==> config.mk <==
export PLATFORM = ihp-sg13g2
export DESIGN_NAME = rf_wb_arbiter
export DESIGN_NICKNAME = d
export VERILOG_FILES = /design/src/rtl/rf_pkg.sv /design/src/rtl/rf_wb_slot.sv /design/src/rtl/tree_decoder.sv /design/src/rtl/rf_wb_arbiter.sv
export SDC_FILE = /design/constraint.sdc
export NUM_CORES = 1
export LEC_CHECK = 0
export ABC_AREA = 0
export ABC_CLOCK_PERIOD_IN_PS = 2960
export BUFFER_PORTS_ARGS = -buffer_cell sg13g2_buf_2
export CORE_MARGIN = 24
export CORE_UTILIZATION = 56
export DETAILED_ROUTE_END_ITERATION = 8
export PLACE_DENSITY = 0.88
export SYNTH_ARGS = -nofsm -noshare
export SYNTH_HDL_FRONTEND = slang
export SYNTH_HIERARCHICAL = 1
export SYNTH_SLANG_ARGS = --single-unit
export TNS_END_PERCENT = 10
==> constraint.sdc <==
create_clock -name clk_i -period 2.96 [get_ports clk_i]
set_input_delay 0.148 -clock clk_i [delete_from_list [all_inputs] [get_ports clk_i]]
set_output_delay 0.148 -clock clk_i [all_outputs]
set_load 0.03 [all_outputs]
==> src/rtl/rf_pkg.sv <==
// Shared write-back definitions for the register-file datapath.
// Port indices, default widths and the buffered entry layout.
package rf_pkg;

  localparam int RF_WORD_WIDTH    = 16;
  localparam int RF_ADDRESS_WIDTH = 4;
  localparam int WB_PORTS         = 4;

  typedef enum logic [1:0] {
    WB_ARITH  = 2'd0,
    WB_LOGIC  = 2'd1,
    WB_SHIFT0 = 2'd2,
    WB_SHIFT1 = 2'd3
  } wb_port_e;

  typedef struct packed {
    logic [RF_ADDRESS_WIDTH-1:0] addr;
    logic [RF_WORD_WIDTH-1:0]    data;
  } wb_entry_t;

endpackage

==> src/rtl/rf_wb_slot.sv <==
// One buffered write-back result with its pending flag.
// A load wins over a retire in the same cycle (refill).
module rf_wb_slot #(
  parameter int AW = 4,
  parameter int WW = 16
) (
  input  logic          clk,
  input  logic          rst_n,
  input  logic          load,
  input  logic          retire,
  input  logic [AW-1:0] addr_in,
  input  logic [WW-1:0] data_in,
  output logic          pend,
  output logic [AW-1:0] addr,
  output logic [WW-1:0] data
);

  // hold the entry until it is granted; refill replaces it
  always_ff @(posedge clk or negedge rst_n) begin
    if (!rst_n) begin
      pend <= 1'b0;
      addr <= '0;
      data <= '0;
    end else if (load) begin
      pend <= 1'b1;
      addr <= addr_in;
      data <= data_in;
    end else if (retire) begin
      pend <= 1'b0;
    end
  end

endmodule

==> src/rtl/tree_decoder.sv <==
// Binary select to one-hot line decoder.
// Used for per-slot GPR scoreboard bits.
module tree_decoder #(
  parameter int AW = 4
) (
  input  logic [AW-1:0]      sel,
  output logic [2**AW-1:0]   onehot
);

  // one line high for the selected index
  always_comb begin
    onehot      = '0;
    onehot[sel] = 1'b1;
  end

endmodule

==> src/rtl/rf_wb_arbiter.sv <==
// Write-back scheduler for the four RF write ports.
// Same-GPR writes retire oldest first; exports a busy scoreboard.
module rf_wb_arbiter
  import rf_pkg::*;
#(
  parameter int WORD_WIDTH    = RF_WORD_WIDTH,
  parameter int ADDRESS_WIDTH = RF_ADDRESS_WIDTH,
  localparam int UNITS        = 2**ADDRESS_WIDTH,
  localparam int PORTS        = 4
) (
  input  logic                                clk_i,
  input  logic                                arst_n_i,
  input  logic [PORTS-1:0]                    res_valid_i,
  output logic [PORTS-1:0]                    res_ready_o,
  input  logic [PORTS-1:0][ADDRESS_WIDTH-1:0] res_addr_i,
  input  logic [PORTS-1:0][WORD_WIDTH-1:0]    res_data_i,
  output logic [PORTS-1:0][ADDRESS_WIDTH-1:0] select_r_o,
  output logic [PORTS-1:0][WORD_WIDTH-1:0]    data_o,
  output logic [PORTS-1:0]                    enable_writing_o,
  output logic [UNITS-1:0]                    busy_o,
  output logic                                idle_o
);

  logic [PORTS-1:0]                    pend;
  logic [PORTS-1:0]                    grant;
  logic [PORTS-1:0]                    acc;
  logic [PORTS-1:0]                    stay;
  logic [PORTS-1:0][ADDRESS_WIDTH-1:0] addr;
  logic [PORTS-1:0][WORD_WIDTH-1:0]    data;
  logic [PORTS-1:0][PORTS-1:0]         older;
  logic [PORTS-1:0][PORTS-1:0]         older_n;
  logic [PORTS-1:0][UNITS-1:0]         hit;

  for (genvar p = 0; p < PORTS; p++) begin : g_slot
    rf_wb_slot #(
      .AW(ADDRESS_WIDTH),
      .WW(WORD_WIDTH)
    ) u_slot (
      .clk    (clk_i),
      .rst_n  (arst_n_i),
      .load   (acc[p]),
      .retire (grant[p]),
      .addr_in(res_addr_i[p]),
      .data_in(res_data_i[p]),
      .pend   (pend[p]),
      .addr   (addr[p]),
      .data   (data[p])
    );

    tree_decoder #(
      .AW(ADDRESS_WIDTH)
    ) u_dec (
      .sel   (addr[p]),
      .onehot(hit[p])
    );
  end

  // a slot writes unless an older slot targets the same GPR
  always_comb begin
    grant = '0;
    for (int p = 0; p < PORTS; p++) begin
      grant[p] = pend[p];
      for (int q = 0; q < PORTS; q++) begin
        if (q != p && pend[q] && older[q][p] &&
            addr[q] == addr[p])
          grant[p] = 1'b0;
      end
    end
  end

  assign res_ready_o      = ~pend | grant;
  assign acc              = res_valid_i & res_ready_o;
  assign stay             = pend & ~grant;
  assign enable_writing_o = grant;
  assign select_r_o       = addr;
  assign data_o           = data;
  assign idle_o           = ~|pend;

  // new entries are younger than survivors; lower index wins ties
  always_comb begin
    older_n = '0;
    for (int p = 0; p < PORTS; p++) begin
      for (int q = 0; q < PORTS; q++) begin
        if (p != q) begin
          if (acc[p] && acc[q])
            older_n[p][q] = (p < q);
          else if (acc[p])
            older_n[p][q] = 1'b0;
          else if (acc[q])
            older_n[p][q] = stay[p];
          else
            older_n[p][q] = older[p][q] & stay[p] & stay[q];
        end
      end
    end
  end

  // age matrix register
  always_ff @(posedge clk_i or negedge arst_n_i) begin
    if (!arst_n_i)
      older <= '0;
    else
      older <= older_n;
  end

  // pending-write scoreboard, granting slots included
  always_comb begin
    busy_o = '0;
    for (int p = 0; p < PORTS; p++) begin
      if (pend[p])
        busy_o = busy_o | hit[p];
    end
  end

endmodule
== Word level (Yosys, flattened, before mapping) ==
Cells that the tools add are included.
Storage, ports and cells
  register bits: 96
  latch bits: 0
  memory bits (writable): 0
  ROM bits: 0
  bits of input ports: 86
  output and inout port bits: 105
  logic and storage cells: 176
  memories kept: 0
Operators by class
  $add $sub $neg: 0
  multiply operators: 0
  div/mod/pow operators: 0
  magnitude comparators: 8
  equal/unequal tests: 12
  shift operators: 0
  mux-type cells: 68
  bitwise logic cells: 32
  reductions and logical operators: 40
Operators with widths (number)
  2-to-1 mux 16 bit: 4
  2-to-1 mux 1 bit: 60
  equality test 4 bit: 12
  bitwise OR 16 bit: 3
  logical AND 1 bit: 34
  bitwise AND 1 bit: 24
  less-than comparator 4 x 5 -> 1 bit, second input constant: 4
  demux 1 bit (select 4 bit): 4
  >= comparator 4 x 1 -> 1 bit, second input constant: 4
  bitwise AND 4 bit: 2
  inverter 4 bit: 2
  nonzero test 2 bit: 4
  bitwise OR 4 bit: 1
  OR reduction 4 bit: 1
  logical NOT 1 bit: 1

== Depth between registers and ports, before layout ==
Gate-level depths: netlist (run 1).
  depth after elaboration: 12
  mapped depth: 8

== Cells and area by module ==
Netlist (run 1), hierarchy kept.
By module, submodules not included
  rf_wb_slot: instances 4, cells each 45, area an instance 1502.3 µm²
  rf_wb_arbiter: instances 1, cells each 188, area an instance 2486.1 µm²
  tree_decoder: instances 4, cells each 22, area an instance 239.5 µm²

== Least setup slack after synthesis (run 1) ==
OpenSTA, ideal clock, no wires.
  kind: register to register
  start point: register g_slot[2].u_slot.addr[2]
  end point: register g_slot[2].u_slot.addr[3]
  setup time: 0.119 ns
  arrival time: 1.473 ns
  setup slack: 1.367 ns
  stages on the path, launching flop included: 8
  buffers on the path: 1
  cell sequence: dfrbpq_1 -> xor2_1 -> nor4_2 -> nand4_1 -> nand3_1 -> inv_2 -> buf_16 -> mux2_1
On the way
  word-level cells in the longest chain between the ends: 7
  elaborated cells on any way between the ends: 11
  those cells by class: eq/ne: 3; mux: 3; bitwise: 2; reduce/logical: 3
Ends and longest elaborated chain
  from (decl): RTL line rf_wb_slot.sv:14  | output logic [AW-1:0] addr,
  from (signal assigned): RTL line rf_wb_slot.sv:26  | addr <= addr_in;
  equality test 4 bit: RTL line rf_wb_arbiter.sv:65  | addr[q] == addr[p])
  logical AND 1 bit: RTL line rf_wb_arbiter.sv:64  | if (q != p && pend[q] && older[q][p] &&
  2-to-1 mux 1 bit (2 in a row): RTL line rf_wb_arbiter.sv:64
  2-to-1 mux 1 bit (*): RTL line rf_wb_arbiter.sv:64
  bitwise OR 4 bit (*): RTL line rf_wb_arbiter.sv:71  | assign res_ready_o = ~pend | grant;
  bitwise AND 4 bit (*): RTL line rf_wb_arbiter.sv:72  | assign acc = res_valid_i & res_ready_o;
  named net acc[2]: RTL line rf_wb_arbiter.sv:26  | logic [PORTS-1:0] acc;
Mark *: on every way through the listed nets, which the timed path passes. The rest lies on a longest branch.
A chain may end at the register's enable or synchronous reset.

== Worst setup path after layout (run 1) ==
  start point: register g_slot[1].u_slot.addr[1]
  end point: register g_slot[0].u_slot.data[3]
On the way
  word-level cells in the longest chain between the ends: 7
Ends and longest elaborated chain
  from (decl): RTL line rf_wb_slot.sv:14
  from (signal assigned): RTL line rf_wb_slot.sv:26
  equality test 4 bit: RTL line rf_wb_arbiter.sv:65
  logical AND 1 bit: RTL line rf_wb_arbiter.sv:64
  2-to-1 mux 1 bit (3 in a row): RTL line rf_wb_arbiter.sv:64
  bitwise OR 4 bit: RTL line rf_wb_arbiter.sv:71
  bitwise AND 4 bit: RTL line rf_wb_arbiter.sv:72
  named net acc[0]: RTL line rf_wb_arbiter.sv:26
  to (signal assigned): RTL line rf_wb_slot.sv:27  | data <= data_in;
  to (decl): RTL line rf_wb_slot.sv:15  | output logic [WW-1:0] data
The timed path passes the listed nets, and every way through them passes these cells.

==> out/results.md, run 1 <==
- 6.694 — vias per cell
- 17 — CTS Buf Count
- 1 — number of max-fanout violations in the final report
- 0 — antenna violations before repair
- 863 — final-stage net count
- 21.57 ps — Fin Hold WS
- 22.3% — portion of total power attributed to combinational logic
- 5.074 ps — clk_skew
- in -> reg — type of the tightest min-delay check
- 49.75% — share of the yosys chip area belonging to registers
- done — clock tree from TritonCTS
- 330 ps — latest clock arrival within the worst-skew pair
- 2 — clk buf depth
- 16,170 um^2 — core outline area
- 0 — reported max-cap violation count
- 615 — initial detailed-routing violation count
- 4186 um^2 — area taken by multi-input logic gates
- 268.9 nW/um^2 — pwr dens
- 11 — synth warn
- 3170 ps — required time reported for the critical path endpoint
- sg13g2_dfrbpq_1 — post-synth top area cell
- 0 — Tapcells
- no — RSZ-0062 raised after global routing
- 10.74% — total routing resource utilization after global routing
- 456 — number of instances in the synthesized netlist
- 96 — number of clock sinks
- 542 — syn_nets
- 3.658 mV — largest voltage drop on the vdd net
- 2623 um — Metal4 wire length
- 20.9% — part of the power in the clock network
- 2189 ps — crit path time final
- 31,660 um^2 — Total Die Area
- 20.73 um^2 — mean post-synth cell area
- 10,630 um — routed length on Metal3
- 35.12% — layout-stage area growth over the synthesis result
- sg13g2_buf_4 — cell at the root of the clock tree
- 0 — Final setup viols
- 33 — number of standard-cell rows in the floorplan
- 0 — number of pins exceeding their max-slew limit in the final report
- 0.5966 — Routability Congestion
- 4 — number of H-tree branching levels
- 0 — total count of hold-check failures in the final report
- flip-flop — endpoint type of the worst setup path
- 4 — Initial DRT Pass Iterations
- 84.15% — worst slew margin relative to its limit
- 0 — number of antenna repair diodes
- 2400 ps — worst path arrival time
- sg13g2_dfrbpq_1 — top-count cell post-synth
- 397.4 ps — Tightest Pin Transition
- 0 ps — total negative slack
- 36.58 um — final routed wire length divided by cell count
- max-fanout violations — violated checks
- 24.01% — net switching fraction of the power
- 177.9 um — Horiz. Die Dim
- sg13g2_dfrbpq_1 50%, sg13g2_mux2_1 15%, sg13g2_a22oi_1 4.2% — leading cell types by total area after synthesis
- 96 — register bit count reported by yosys
- 0.8249 mW — Net Switching
- 4703 um^2 — Reg area
- 56.9% — Reg power frac
- 96 x sg13g2_dfrbpq_1, 76 x sg13g2_mux2_1, 37 x sg13g2_a22oi_1, 36 x sg13g2_nor2_1, 24 x sg13g2_xor2_1 — most frequent cells after synthesis
- 27 — library cells used by synthesis
- 73.97% — share of the clock period used by the worst path after layout
- 49.75% — share of Yosys cell area claimed by the top area cell type
- 0 — grt total ovfl
- 2.610 mW — internal power
- 190 — Port Buf Inserts
- flip-flop — startpoint class of the critical path
- reg -> reg — Worst Path Class, Setup
- Metal5 — Top Metal Used
- 775 — Layout Cells excl Fill
- 8 — crit-path max FO
- 58.48% — starting utilization of the core area
- 456.7 MHz — highest achievable clock rate
- 191 — total I/O pin count
- 557 — fillcell total
- 4,828 — number of global-route vias before repair
- 338.4 nW — leakage power summed over all cells
- 5,188 — Via Count
- 40 ps — Worst-path clk slew
- 681 — number of placed cells counting well taps
- 17 — maximum number of pins on one net before global-route repair
- 28,350 um — WL final
- 33.16% — layout cell share with drive strength beyond 1
- 15,070 um — length of routed wiring on Metal2
- 19,680 um — detailed-placement wirelength estimate
- sg13g2_dfrbpq_1 — Main synth FF type
- 0 — antenna-violating nets left
- 0 — Post-CTS Setup Repair Bufs
- 177.9 um — height of the die
- 37,200 um — wire length of the first global-routing pass
- 3.436 mW — Tot Pwr
- 0 — post-CTS resize count
- 0 — DR DRC count
- 9455 um^2 — Post-Synthesis Cell Area
- finished with violations — outcome
==> kinds of logic (layout without fill, tap and decap cells) <==
logic type,after synthesis,after routing,synth area share (%)
xor gates and xnor gates,24,24,3.685
and+or+nand+nor,151,151,17.25
buffers and inverters,40,359,5.988
DFF,96,96,49.75
muxes,80,80,15.43
AOI/OAI and AO/OA,65,65,7.893
==> through the flow <==
stage	cell area [um^2]	setup slack, ps	utilization (%)
2_1_floorplan	9455	1367	-
3_3_place_gp	11130	1069	68.82
3_5_place_dp	11130	954.7	68.82
4_1_cts	12300	937.0	76.09
5_1_grt	12780	608.0	79.02
6_report	12780	770.6	79.02
==> registers in the layout (all words and copies together) (netlist names) <==
signal and flops:
g_slot.u_slot/data 64, older 12, g_slot.u_slot/pend 4, g_slot.u_slot/addr 16
==> cells in the final DEF, fill, tap and decap left out, drive strengths merged <==
cell and count:
inv 18, nand3 14, dlygate4sd3 77, and4 3, buf 264, nand2 25, mux2 80, nor4 11
nand4 3, a21oi 6, dfrbpq 96, nand2b 16, a221oi 6, nor2 36, xor2 24, nand3b 3
and2 7, a21o 16, nor3 24, and3 9, a22oi 37
==> final cells by class <==
type	instances	share of cell area, %
flip-flops and latches	96	36.81
inverters	18	0.7811
repair buffers	324	26.57
clock buffers	17	3.068
multi-input cells	320	32.77
==> metal layers <==
metal | global-route usage, % | vias to the layer above
Metal5 | 0 | -
Metal4 | 1.019 | 9
Metal3 | 14.60 | 350
Metal2 | 29.15 | 2473
Metal1 | - | 2356
==> path summary, 6_finish.rpt <==
| kind | cells after the start | startpoint | endpoint | slack (ps) |
|---|---|---|---|---|
| worst max-delay path | 9 | g_slot[1].u_slot/addr[1] | g_slot[0].u_slot/data[3] | 770 |
| worst min register to register | 1 | g_slot[1].u_slot/data[14] | g_slot[1].u_slot/data[14] | 320 |
| min in group asynchronous | 1 | arst_n_i | g_slot[1].u_slot/data[12] | 50 |
| worst max register to register | 9 | g_slot[1].u_slot/addr[1] | g_slot[0].u_slot/data[3] | 770 |
| max in group asynchronous | 4 | arst_n_i | g_slot[0].u_slot/data[11] | 2160 |
| worst min-delay path | 2 | res_data_i[39] | g_slot[2].u_slot/data[7] | 20 |
==> what timing repair did <==
item / CTS / global route
endpoints found under the setup margin: 0 / 0
hold endpoints to repair: 48 / 29
hold buffers: 48 / 29
==> critical path: stages, from the launching register on <==
cell and delay (ps):
sg13g2_dfrbpq_1 250, sg13g2_buf_1 230, sg13g2_xor2_1 130, sg13g2_nor4_2 280
sg13g2_nand4_1 200, sg13g2_nand3_1 130, sg13g2_inv_1 180, sg13g2_buf_1 240
sg13g2_buf_1 230, sg13g2_mux2_1 200
==> power by group through the flow <==
stage	Combinational [mW]	Sequential, mW	Clock [mW]
after floorplan	0.310	2.07	0
after CTS	0.718	1.95	0.713
after detailed placement	0.677	1.96	0
after global placement	0.660	1.96	0
after global routing	0.807	1.96	0.768
final	0.765	1.95	0.718
No activity file was read; power rests on OpenSTA's default activity.
==> inputs of run 2 (changes only) <==
--- a/config.mk
+++ b/config.mk
@@ -6,12 +6,12 @@
 export NUM_CORES = 1
 export LEC_CHECK = 0
 export ABC_AREA = 0
-export ABC_CLOCK_PERIOD_IN_PS = 2960
+export ABC_CLOCK_PERIOD_IN_PS = 1900
 export BUFFER_PORTS_ARGS = -buffer_cell sg13g2_buf_2
 export CORE_MARGIN = 24
-export CORE_UTILIZATION = 56
+export CORE_UTILIZATION = 47
 export DETAILED_ROUTE_END_ITERATION = 8
-export PLACE_DENSITY = 0.88
+export PLACE_DENSITY = 0.78
 export SYNTH_ARGS = -nofsm -noshare
 export SYNTH_HDL_FRONTEND = slang
 export SYNTH_HIERARCHICAL = 1
==> constraint.sdc (replaced) <==
create_clock -name clk_i -period 1.9 [get_ports clk_i]
set_input_delay 0.095 -clock clk_i [delete_from_list [all_inputs] [get_ports clk_i]]
set_output_delay 0.095 -clock clk_i [all_outputs]
set_load 0.03 [all_outputs]
==> run 2 against run 1 <==
  * Clock skew up 4.2 ps
  * Non-clock buffer count grew 12
  * The flow still finishes with violations (max-fanout violations)
  * Sequential share of layout area fell by 1.3 points
  * Highest routed layer unchanged
  * Setup slack lost 560 ps
  * Power up 77%
==> out/results.md, run 2 (synthesis results as in run 1) <==
- 920 um — Metal4 wire length, was 2623 um
- 787 — Layout Cells excl Fill, was 775
- 19,230 um — detailed-placement wirelength estimate, was 19,680 um
- 30 ps — Worst-path clk slew, was 40 ps
- g_slot.u_slot/data (64), g_slot.u_slot/addr (16), older (12) — largest registers, unchanged
- 458.2 nW/um^2 — pwr dens, was 268.9 nW/um^2
- 0 — number of antenna repair diodes, unchanged
- 273.1 ps — Tightest Pin Transition, was 397.4 ps
- 89.11% — worst slew margin relative to its limit, was 84.15%
- reg -> out — Worst Path Class, Setup, was reg -> reg
- 13,250 um^2 — cell area after layout, was 12,780 um^2
- 38,220 um — wire length of the first global-routing pass, was 37,200 um
- 89.05% — share of the clock period used by the worst path after layout
- 0 — Post-CTS Setup Repair Bufs, unchanged
- 591.0 MHz — highest achievable clock rate
- 2 — cell depth of the worst min-delay path, unchanged
- 0 — DR DRC count, unchanged
- 0 — antenna violations before repair, unchanged
- 193 x sg13g2_buf_2, 96 x sg13g2_dfrbpq_1, 79 x sg13g2_dlygate4sd3_1 — commonest cells after routing, fill and taps aside, was 190 x sg13g2_buf_2, 96 x sg13g2_dfrbpq_1, 77 x sg13g2_dlygate4sd3_1
- 0 — Tapcells, unchanged
- 19,270 um^2 — core outline area, was 16,170 um^2
- 189.8 um — Horiz. Die Dim, was 177.9 um
- 4,925 — number of global-route vias before repair, was 4,828
- 189.8 um — height of the die, was 177.9 um
- 9.581% — total routing resource utilization after global routing, was 10.74%
- 2 — clk buf depth, unchanged
- no — RSZ-0062 raised after global routing, unchanged
- 36,040 um^2 — Total Die Area, was 31,660 um^2
- 1 — number of max-fanout violations in the final report, unchanged
- 9.265 ps — clk_skew, was 5.074 ps
- 191 — total I/O pin count, unchanged
- sg13g2_buf_2 — most common cell after layout, fill and taps aside, unchanged
- 17 — maximum number of pins on one net before global-route repair, unchanged
- 300 ps — latest clock arrival within the worst-skew pair, was 330 ps
- 822 — fillcell total, was 557
- 0 — grt total ovfl, unchanged
- 6.073 mW — Tot Pwr, was 3.436 mW
- 875 — final-stage net count, was 863
- 26,060 um — WL final, was 28,350 um
- 49.07% — starting utilization of the core area, was 58.48%
- 0 — total count of hold-check failures in the final report, unchanged
- 36 — number of standard-cell rows in the floorplan, was 33
- 10,200 um — routed length on Metal3, was 10,630 um
- 11,200 um^2 — total placed instance area, was 11,130 um^2
- g_slot.u_slot/data — register name with the most flops, unchanged
- 23.68 ps — Fin Hold WS, was 21.57 ps
- 33.11 um — final routed wire length divided by cell count, was 36.58 um
- 17.46 mV — largest voltage drop on the vdd net, was 3.658 mV
- 4,816 — Via Count, was 5,188
- 5 — Initial DRT Pass Iterations, was 4
- 17 — CTS Buf Count, unchanged
- in -> reg — type of the tightest min-delay check, unchanged
- finished with violations — outcome, unchanged
- sg13g2_buf_8 — cell at the root of the clock tree, was sg13g2_buf_4
- 4 — number of H-tree branching levels, unchanged
- 0.5519 — Routability Congestion, was 0.5966
- 0 — antenna-violating nets left, unchanged
- 96 — number of clock sinks, unchanged
- 317 — initial detailed-routing violation count, was 615
- 691 — number of placed cells counting well taps, was 681
- 14,930 um — length of routed wiring on Metal2, was 15,070 um
- 0 — Final setup viols, unchanged
- 1692 ps — crit path time final
- 6.119 — vias per cell, was 6.694
- 0 — reported max-cap violation count, unchanged
- output port — endpoint type of the worst setup path, was flip-flop
- 7 — reg2reg path depth, was 9
- 1600 ps — worst path arrival time, was 2400 ps
- 40.18% — layout-stage area growth over the synthesis result, was 35.12%
- 0 — number of pins exceeding their max-slew limit in the final report, unchanged
- 8 — crit-path max FO, unchanged
- 33.16% — layout cell share with drive strength beyond 1, about the same
- 502.8 nW — leakage power summed over all cells, was 338.4 nW
- max-fanout violations — violated checks, unchanged
- 190 — Port Buf Inserts, unchanged
- 64 — flip-flop count of the largest register, all copies and words added, unchanged
- 0 ps — total negative slack, unchanged
- done — clock tree from TritonCTS, unchanged
- 1800 ps — required time reported for the critical path endpoint, was 3170 ps
- flip-flop — startpoint class of the critical path, unchanged
[run 2: cell count changes in the layout (fill, tap and decap cells not counted)]
cell,change
sg13g2_buf_4,-1
sg13g2_dlygate4sd3_1,+2
sg13g2_nor4_1,-1
sg13g2_nor4_2,+1
sg13g2_buf_1,+7
sg13g2_buf_8,-15
sg13g2_buf_16,+16
sg13g2_buf_2,+3
[run 2: stage by stage]
step,setup WS (ps),utilization (%)
CTS,156.8,68.64
floorplan,307.3,-
global placement,285.4,58.15
finish,208.0,68.79
detailed placement,240.4,58.15
global route,51.31,68.79
[run 2: power by group]
part           internal [mW]  switching (mW)  total [mW]
clock network           1.26           0.599        1.86
registers               2.92           0.120        3.04
logic                  0.518           0.653        1.17
[run 2: path summary, 6_finish.rpt]
check	start	to	slack (ps)
hold / removal	res_addr_i[15]	g_slot[3].u_slot/addr[3]	20
max in group asynchronous	arst_n_i	g_slot[3].u_slot/addr[1]	1250
min in group asynchronous	arst_n_i	g_slot[0].u_slot/data[12]	200
setup reg to reg	g_slot[0].u_slot/addr[1]	g_slot[1].u_slot/data[2]	210
hold reg to reg	g_slot[1].u_slot/data[6]	g_slot[1].u_slot/data[6]	320
setup / recovery	g_slot[0].u_slot/addr[1]	res_ready_o[0]	210
[run 2: area by class of cell]
| class | count | area [um^2] | share of cell area (%) |
|---|---|---|---|
| multi-input combinational | 320 | 4197 | 31.66 |
| timing repair buffer | 336 | 3505 | 26.45 |
| inverter | 18 | 99.79 | 0.7529 |
| clock buffer | 17 | 749.3 | 5.654 |
| sequential | 96 | 4703 | 35.48 |
[run 2: what timing repair did]
item,in CTS,in global routing
gates resized for setup,0,1
hold endpoints to repair,78,1
setup endpoints to repair,0,1
hold buffers,78,1
[run 2: critical path, cell delays in order, from the launching register on]
cell	delay [ps]
sg13g2_dfrbpq_1	290
sg13g2_xor2_1	140
sg13g2_nor4_2	270
sg13g2_nand4_1	210
sg13g2_buf_1	190
sg13g2_and2_1	100
sg13g2_buf_2	110
[run 2: routing by layer]
layer   track usage, %  vias up  share of wire (%)
Metal5               0        -              0.012
Metal3           13.39      169                 39
Metal2           26.26     2258                 57
Metal1               -     2387                  -
Metal4          0.1477        2                3.5
==> inputs of run 3 (changes only) <==
--- a/config.mk
+++ b/config.mk
@@ -8,9 +8,11 @@
 export ABC_AREA = 0
 export ABC_CLOCK_PERIOD_IN_PS = 1900
 export BUFFER_PORTS_ARGS = -buffer_cell sg13g2_buf_2
+export CORE_ASPECT_RATIO = 0.75
 export CORE_MARGIN = 24
 export CORE_UTILIZATION = 47
 export DETAILED_ROUTE_END_ITERATION = 8
+export GPL_ROUTABILITY_DRIVEN = 0
 export PLACE_DENSITY = 0.78
 export SYNTH_ARGS = -nofsm -noshare
 export SYNTH_HDL_FRONTEND = slang
==> run 3 against run 2 <==
  * The flow still finishes with violations (max-fanout violations)
  * Fmax shrank 3.8%
  * Core utilization increased by 0.082 points
  * Setup slack got worse by 68 ps
  * Via count fell by 2.4%
  * Global-route usage decreased by 0.28 points
  * Clock power about the same
==> out/results.md, run 3 (synthesis results as in run 1) <==
- 36,180 um^2 — Total Die Area, was 36,040 um^2
- 96 — number of clock sinks, unchanged
- 340 — initial detailed-routing violation count, was 317
- 256.7 ps — Tightest Pin Transition, was 273.1 ps
- 1760 ps — crit path time final, was 1692 ps
- 49.30% — starting utilization of the core area, was 49.07%
- output port — endpoint type of the worst setup path, unchanged
- no — RSZ-0062 raised after global routing, unchanged
- done — clock tree from TritonCTS, unchanged
- 11,220 um^2 — total placed instance area, was 11,200 um^2
- 15.41% — Metal3 track demand over resource in global routing, was 13.39%
- 19,180 um^2 — core outline area, was 19,270 um^2
- flip-flop — startpoint class of the critical path, unchanged
- 170.8 um — height of the die, was 189.8 um
- 300 ps — latest clock arrival within the worst-skew pair, about the same
- 6.832 ps — Fin Hold WS, was 23.68 ps
- 22.50% — Metal2 global-route usage, was 26.26%
- 458.4 nW/um^2 — pwr dens, was 458.2 nW/um^2
- 64 — flip-flop count of the largest register, all copies and words added, unchanged
- 4 — Initial DRT Pass Iterations, was 5
- 4186 um^2 — area taken by multi-input logic gates, was 4197 um^2
- max-fanout violations — violated checks, unchanged
- 37,670 um — wire length of the first global-routing pass, was 38,220 um
- 25,580 um — WL final, was 26,060 um
- 19,920 um — detailed-placement wirelength estimate, was 19,230 um
- 219.0 ps — post-placement worst setup slack, was 240.4 ps
- sg13g2_buf_2 — most common cell after layout, fill and taps aside, unchanged
- 0 — antenna violations before repair, unchanged
- 5,160 — number of global-route vias before repair, was 4,925
- 0 — number of antenna repair diodes, unchanged
- sg13g2_buf_8 — cell at the root of the clock tree, unchanged
- 0 — DR DRC count, unchanged
- 1660 ps — worst path arrival time, was 1600 ps
- 193 x sg13g2_buf_2, 96 x sg13g2_dfrbpq_1, 76 x sg13g2_mux2_1, 76 x sg13g2_dlygate4sd3_1, 64 x sg13g2_buf_1 — commonest cells after routing, fill and taps aside, was 193 x sg13g2_buf_2, 96 x sg13g2_dfrbpq_1, 79 x sg13g2_dlygate4sd3_1
- 493.1 nW — leakage power summed over all cells, was 502.8 nW
- 33.25% — layout cell share with drive strength beyond 1, was 33.16%
- 0 — antenna-violating nets left, unchanged
- 0 — total count of hold-check failures in the final report, unchanged
- 7 — crit-path max FO, was 8
- in -> reg — type of the tightest min-delay check, unchanged
- 140.3 ps — worst-case setup margin in the final layout, was 208.0 ps
- 190 — Port Buf Inserts, unchanged
- sg13g2_dfrbpq_1 — cell with the biggest individual delay on the critical path, unchanged
- 0 — post-CTS resize count, unchanged
- 1800 ps — required time reported for the critical path endpoint, about the same
- 32.58 um — final routed wire length divided by cell count, was 33.11 um
- 0 — number of pins exceeding their max-slew limit in the final report, unchanged
- 873 — final-stage net count, was 875
- g_slot.u_slot/data — register name with the most flops, unchanged
- 211.8 um — Horiz. Die Dim, was 189.8 um
- 13,210 um^2 — cell area after layout, was 13,250 um^2
- 0 ps — total negative slack, unchanged
- 17 — CTS Buf Count, unchanged
- 0 — grt total ovfl, unchanged
- 17 — maximum number of pins on one net before global-route repair, unchanged
- 2 — clk buf depth, unchanged
- g_slot.u_slot/data (64), g_slot.u_slot/addr (16), older (12) — largest registers, unchanged
- 1 — number of max-fanout violations in the final report, unchanged
- 0 — reported max-cap violation count, unchanged
- 849 — fillcell total, was 822
- Metal2 — busiest grt layer, unchanged
- 9.296% — total routing resource utilization after global routing, was 9.581%
- 31 — number of standard-cell rows in the floorplan, was 36
- 4,701 — Via Count, was 4,816
- 6.055 mW — Tot Pwr, was 6.073 mW
- 0.08651% — Metal4 Track Usage GR, was 0.1477%
- 280 ps — Largest stage delay, worst path, was 290 ps
- xor2_1, nor4_2, nand4_1, buf_1, and2_1, buf_2 — list of cells traversed by the critical path, unchanged
- 39.70% — layout-stage area growth over the synthesis result, was 40.18%
- 0 — Tapcells, unchanged
- 7.045 mV — largest voltage drop on the vdd net, was 17.46 mV
- 12.65 ps — clk_skew, was 9.265 ps
- finished with violations — outcome, unchanged
- 11,800 um — routed length on Metal3, was 10,200 um
- 191 — total I/O pin count, unchanged
- 4703 um^2 — Reg area, unchanged
- 13,210 um — length of routed wiring on Metal2, was 14,930 um
- 4 — number of H-tree branching levels, unchanged
- 89.76% — worst slew margin relative to its limit, was 89.11%
- 568.3 MHz — highest achievable clock rate, was 591.0 MHz
- 0 — Final setup viols, unchanged
- 5.989 — vias per cell, was 6.119
- 567 um — Metal4 wire length, was 920 um
- 30 ps — Worst-path clk slew, about the same
- reg -> out — Worst Path Class, Setup, unchanged
- 92.61% — share of the clock period used by the worst path after layout, was 89.05%
run 3: area by class of cell:
cell class	instances	share of cell area [%]
sequential	96	35.60
multi-input combinational	320	31.69
timing repair buffer	334	26.28
clock buffer	17	5.673
inverter	18	0.7555
run 3: final timing paths:
kind / from / endpoint / slack [ps] / depth (start not counted)
worst max-delay path: g_slot[3].u_slot/addr[2] / res_ready_o[2] / 140 / 6
min in group asynchronous: arst_n_i / g_slot[2].u_slot/addr[0] / 50 / 1
worst min register to register: g_slot[1].u_slot/data[15] / g_slot[1].u_slot/data[15] / 310 / 1
max in group asynchronous: arst_n_i / g_slot[0].u_slot/data[4] / 1190 / 4
worst min-delay path: res_addr_i[6] / g_slot[1].u_slot/addr[2] / 7 / 2
worst max register to register: g_slot[0].u_slot/addr[2] / g_slot[0].u_slot/addr[3] / 200 / 7
run 3: routing by layer:
layer	vias up	part of all wire, %
Metal1	2375	-
Metal2	2213	52
Metal3	113	46
Metal4	0	2.2
Metal5	-	0
run 3: stage by stage:
| step | util [%] | instances |
|---|---|---|
| floorplan | - | 456 |
| global placement | 58.49 | 692 |
| detailed placement | 58.49 | 692 |
| CTS | 68.61 | 782 |
| global route | 68.87 | 785 |
| finish | 68.87 | 785 |
run 3: power breakdown:
part	switching, mW	internal (mW)
Clock	0.588	1.26
Sequential	0.109	2.92
Combinational	0.660	0.515
Total	1.36	4.70
run 3: worst max-delay path, delay by kind of cell (launching register included):
| kind | cells | cell delay, ps |
|---|---|---|
| XOR/XNOR | 1 | 140 |
| buffers and inverters | 2 | 300 |
| flip-flops | 1 | 280 |
| AND/OR/NAND/NOR | 3 | 640 |
run 3: repair_timing:
action	in CTS	in global routing
setup buffers	0	0
hold buffers	73	3
hold endpoints to repair	73	4
setup endpoints to repair	0	0
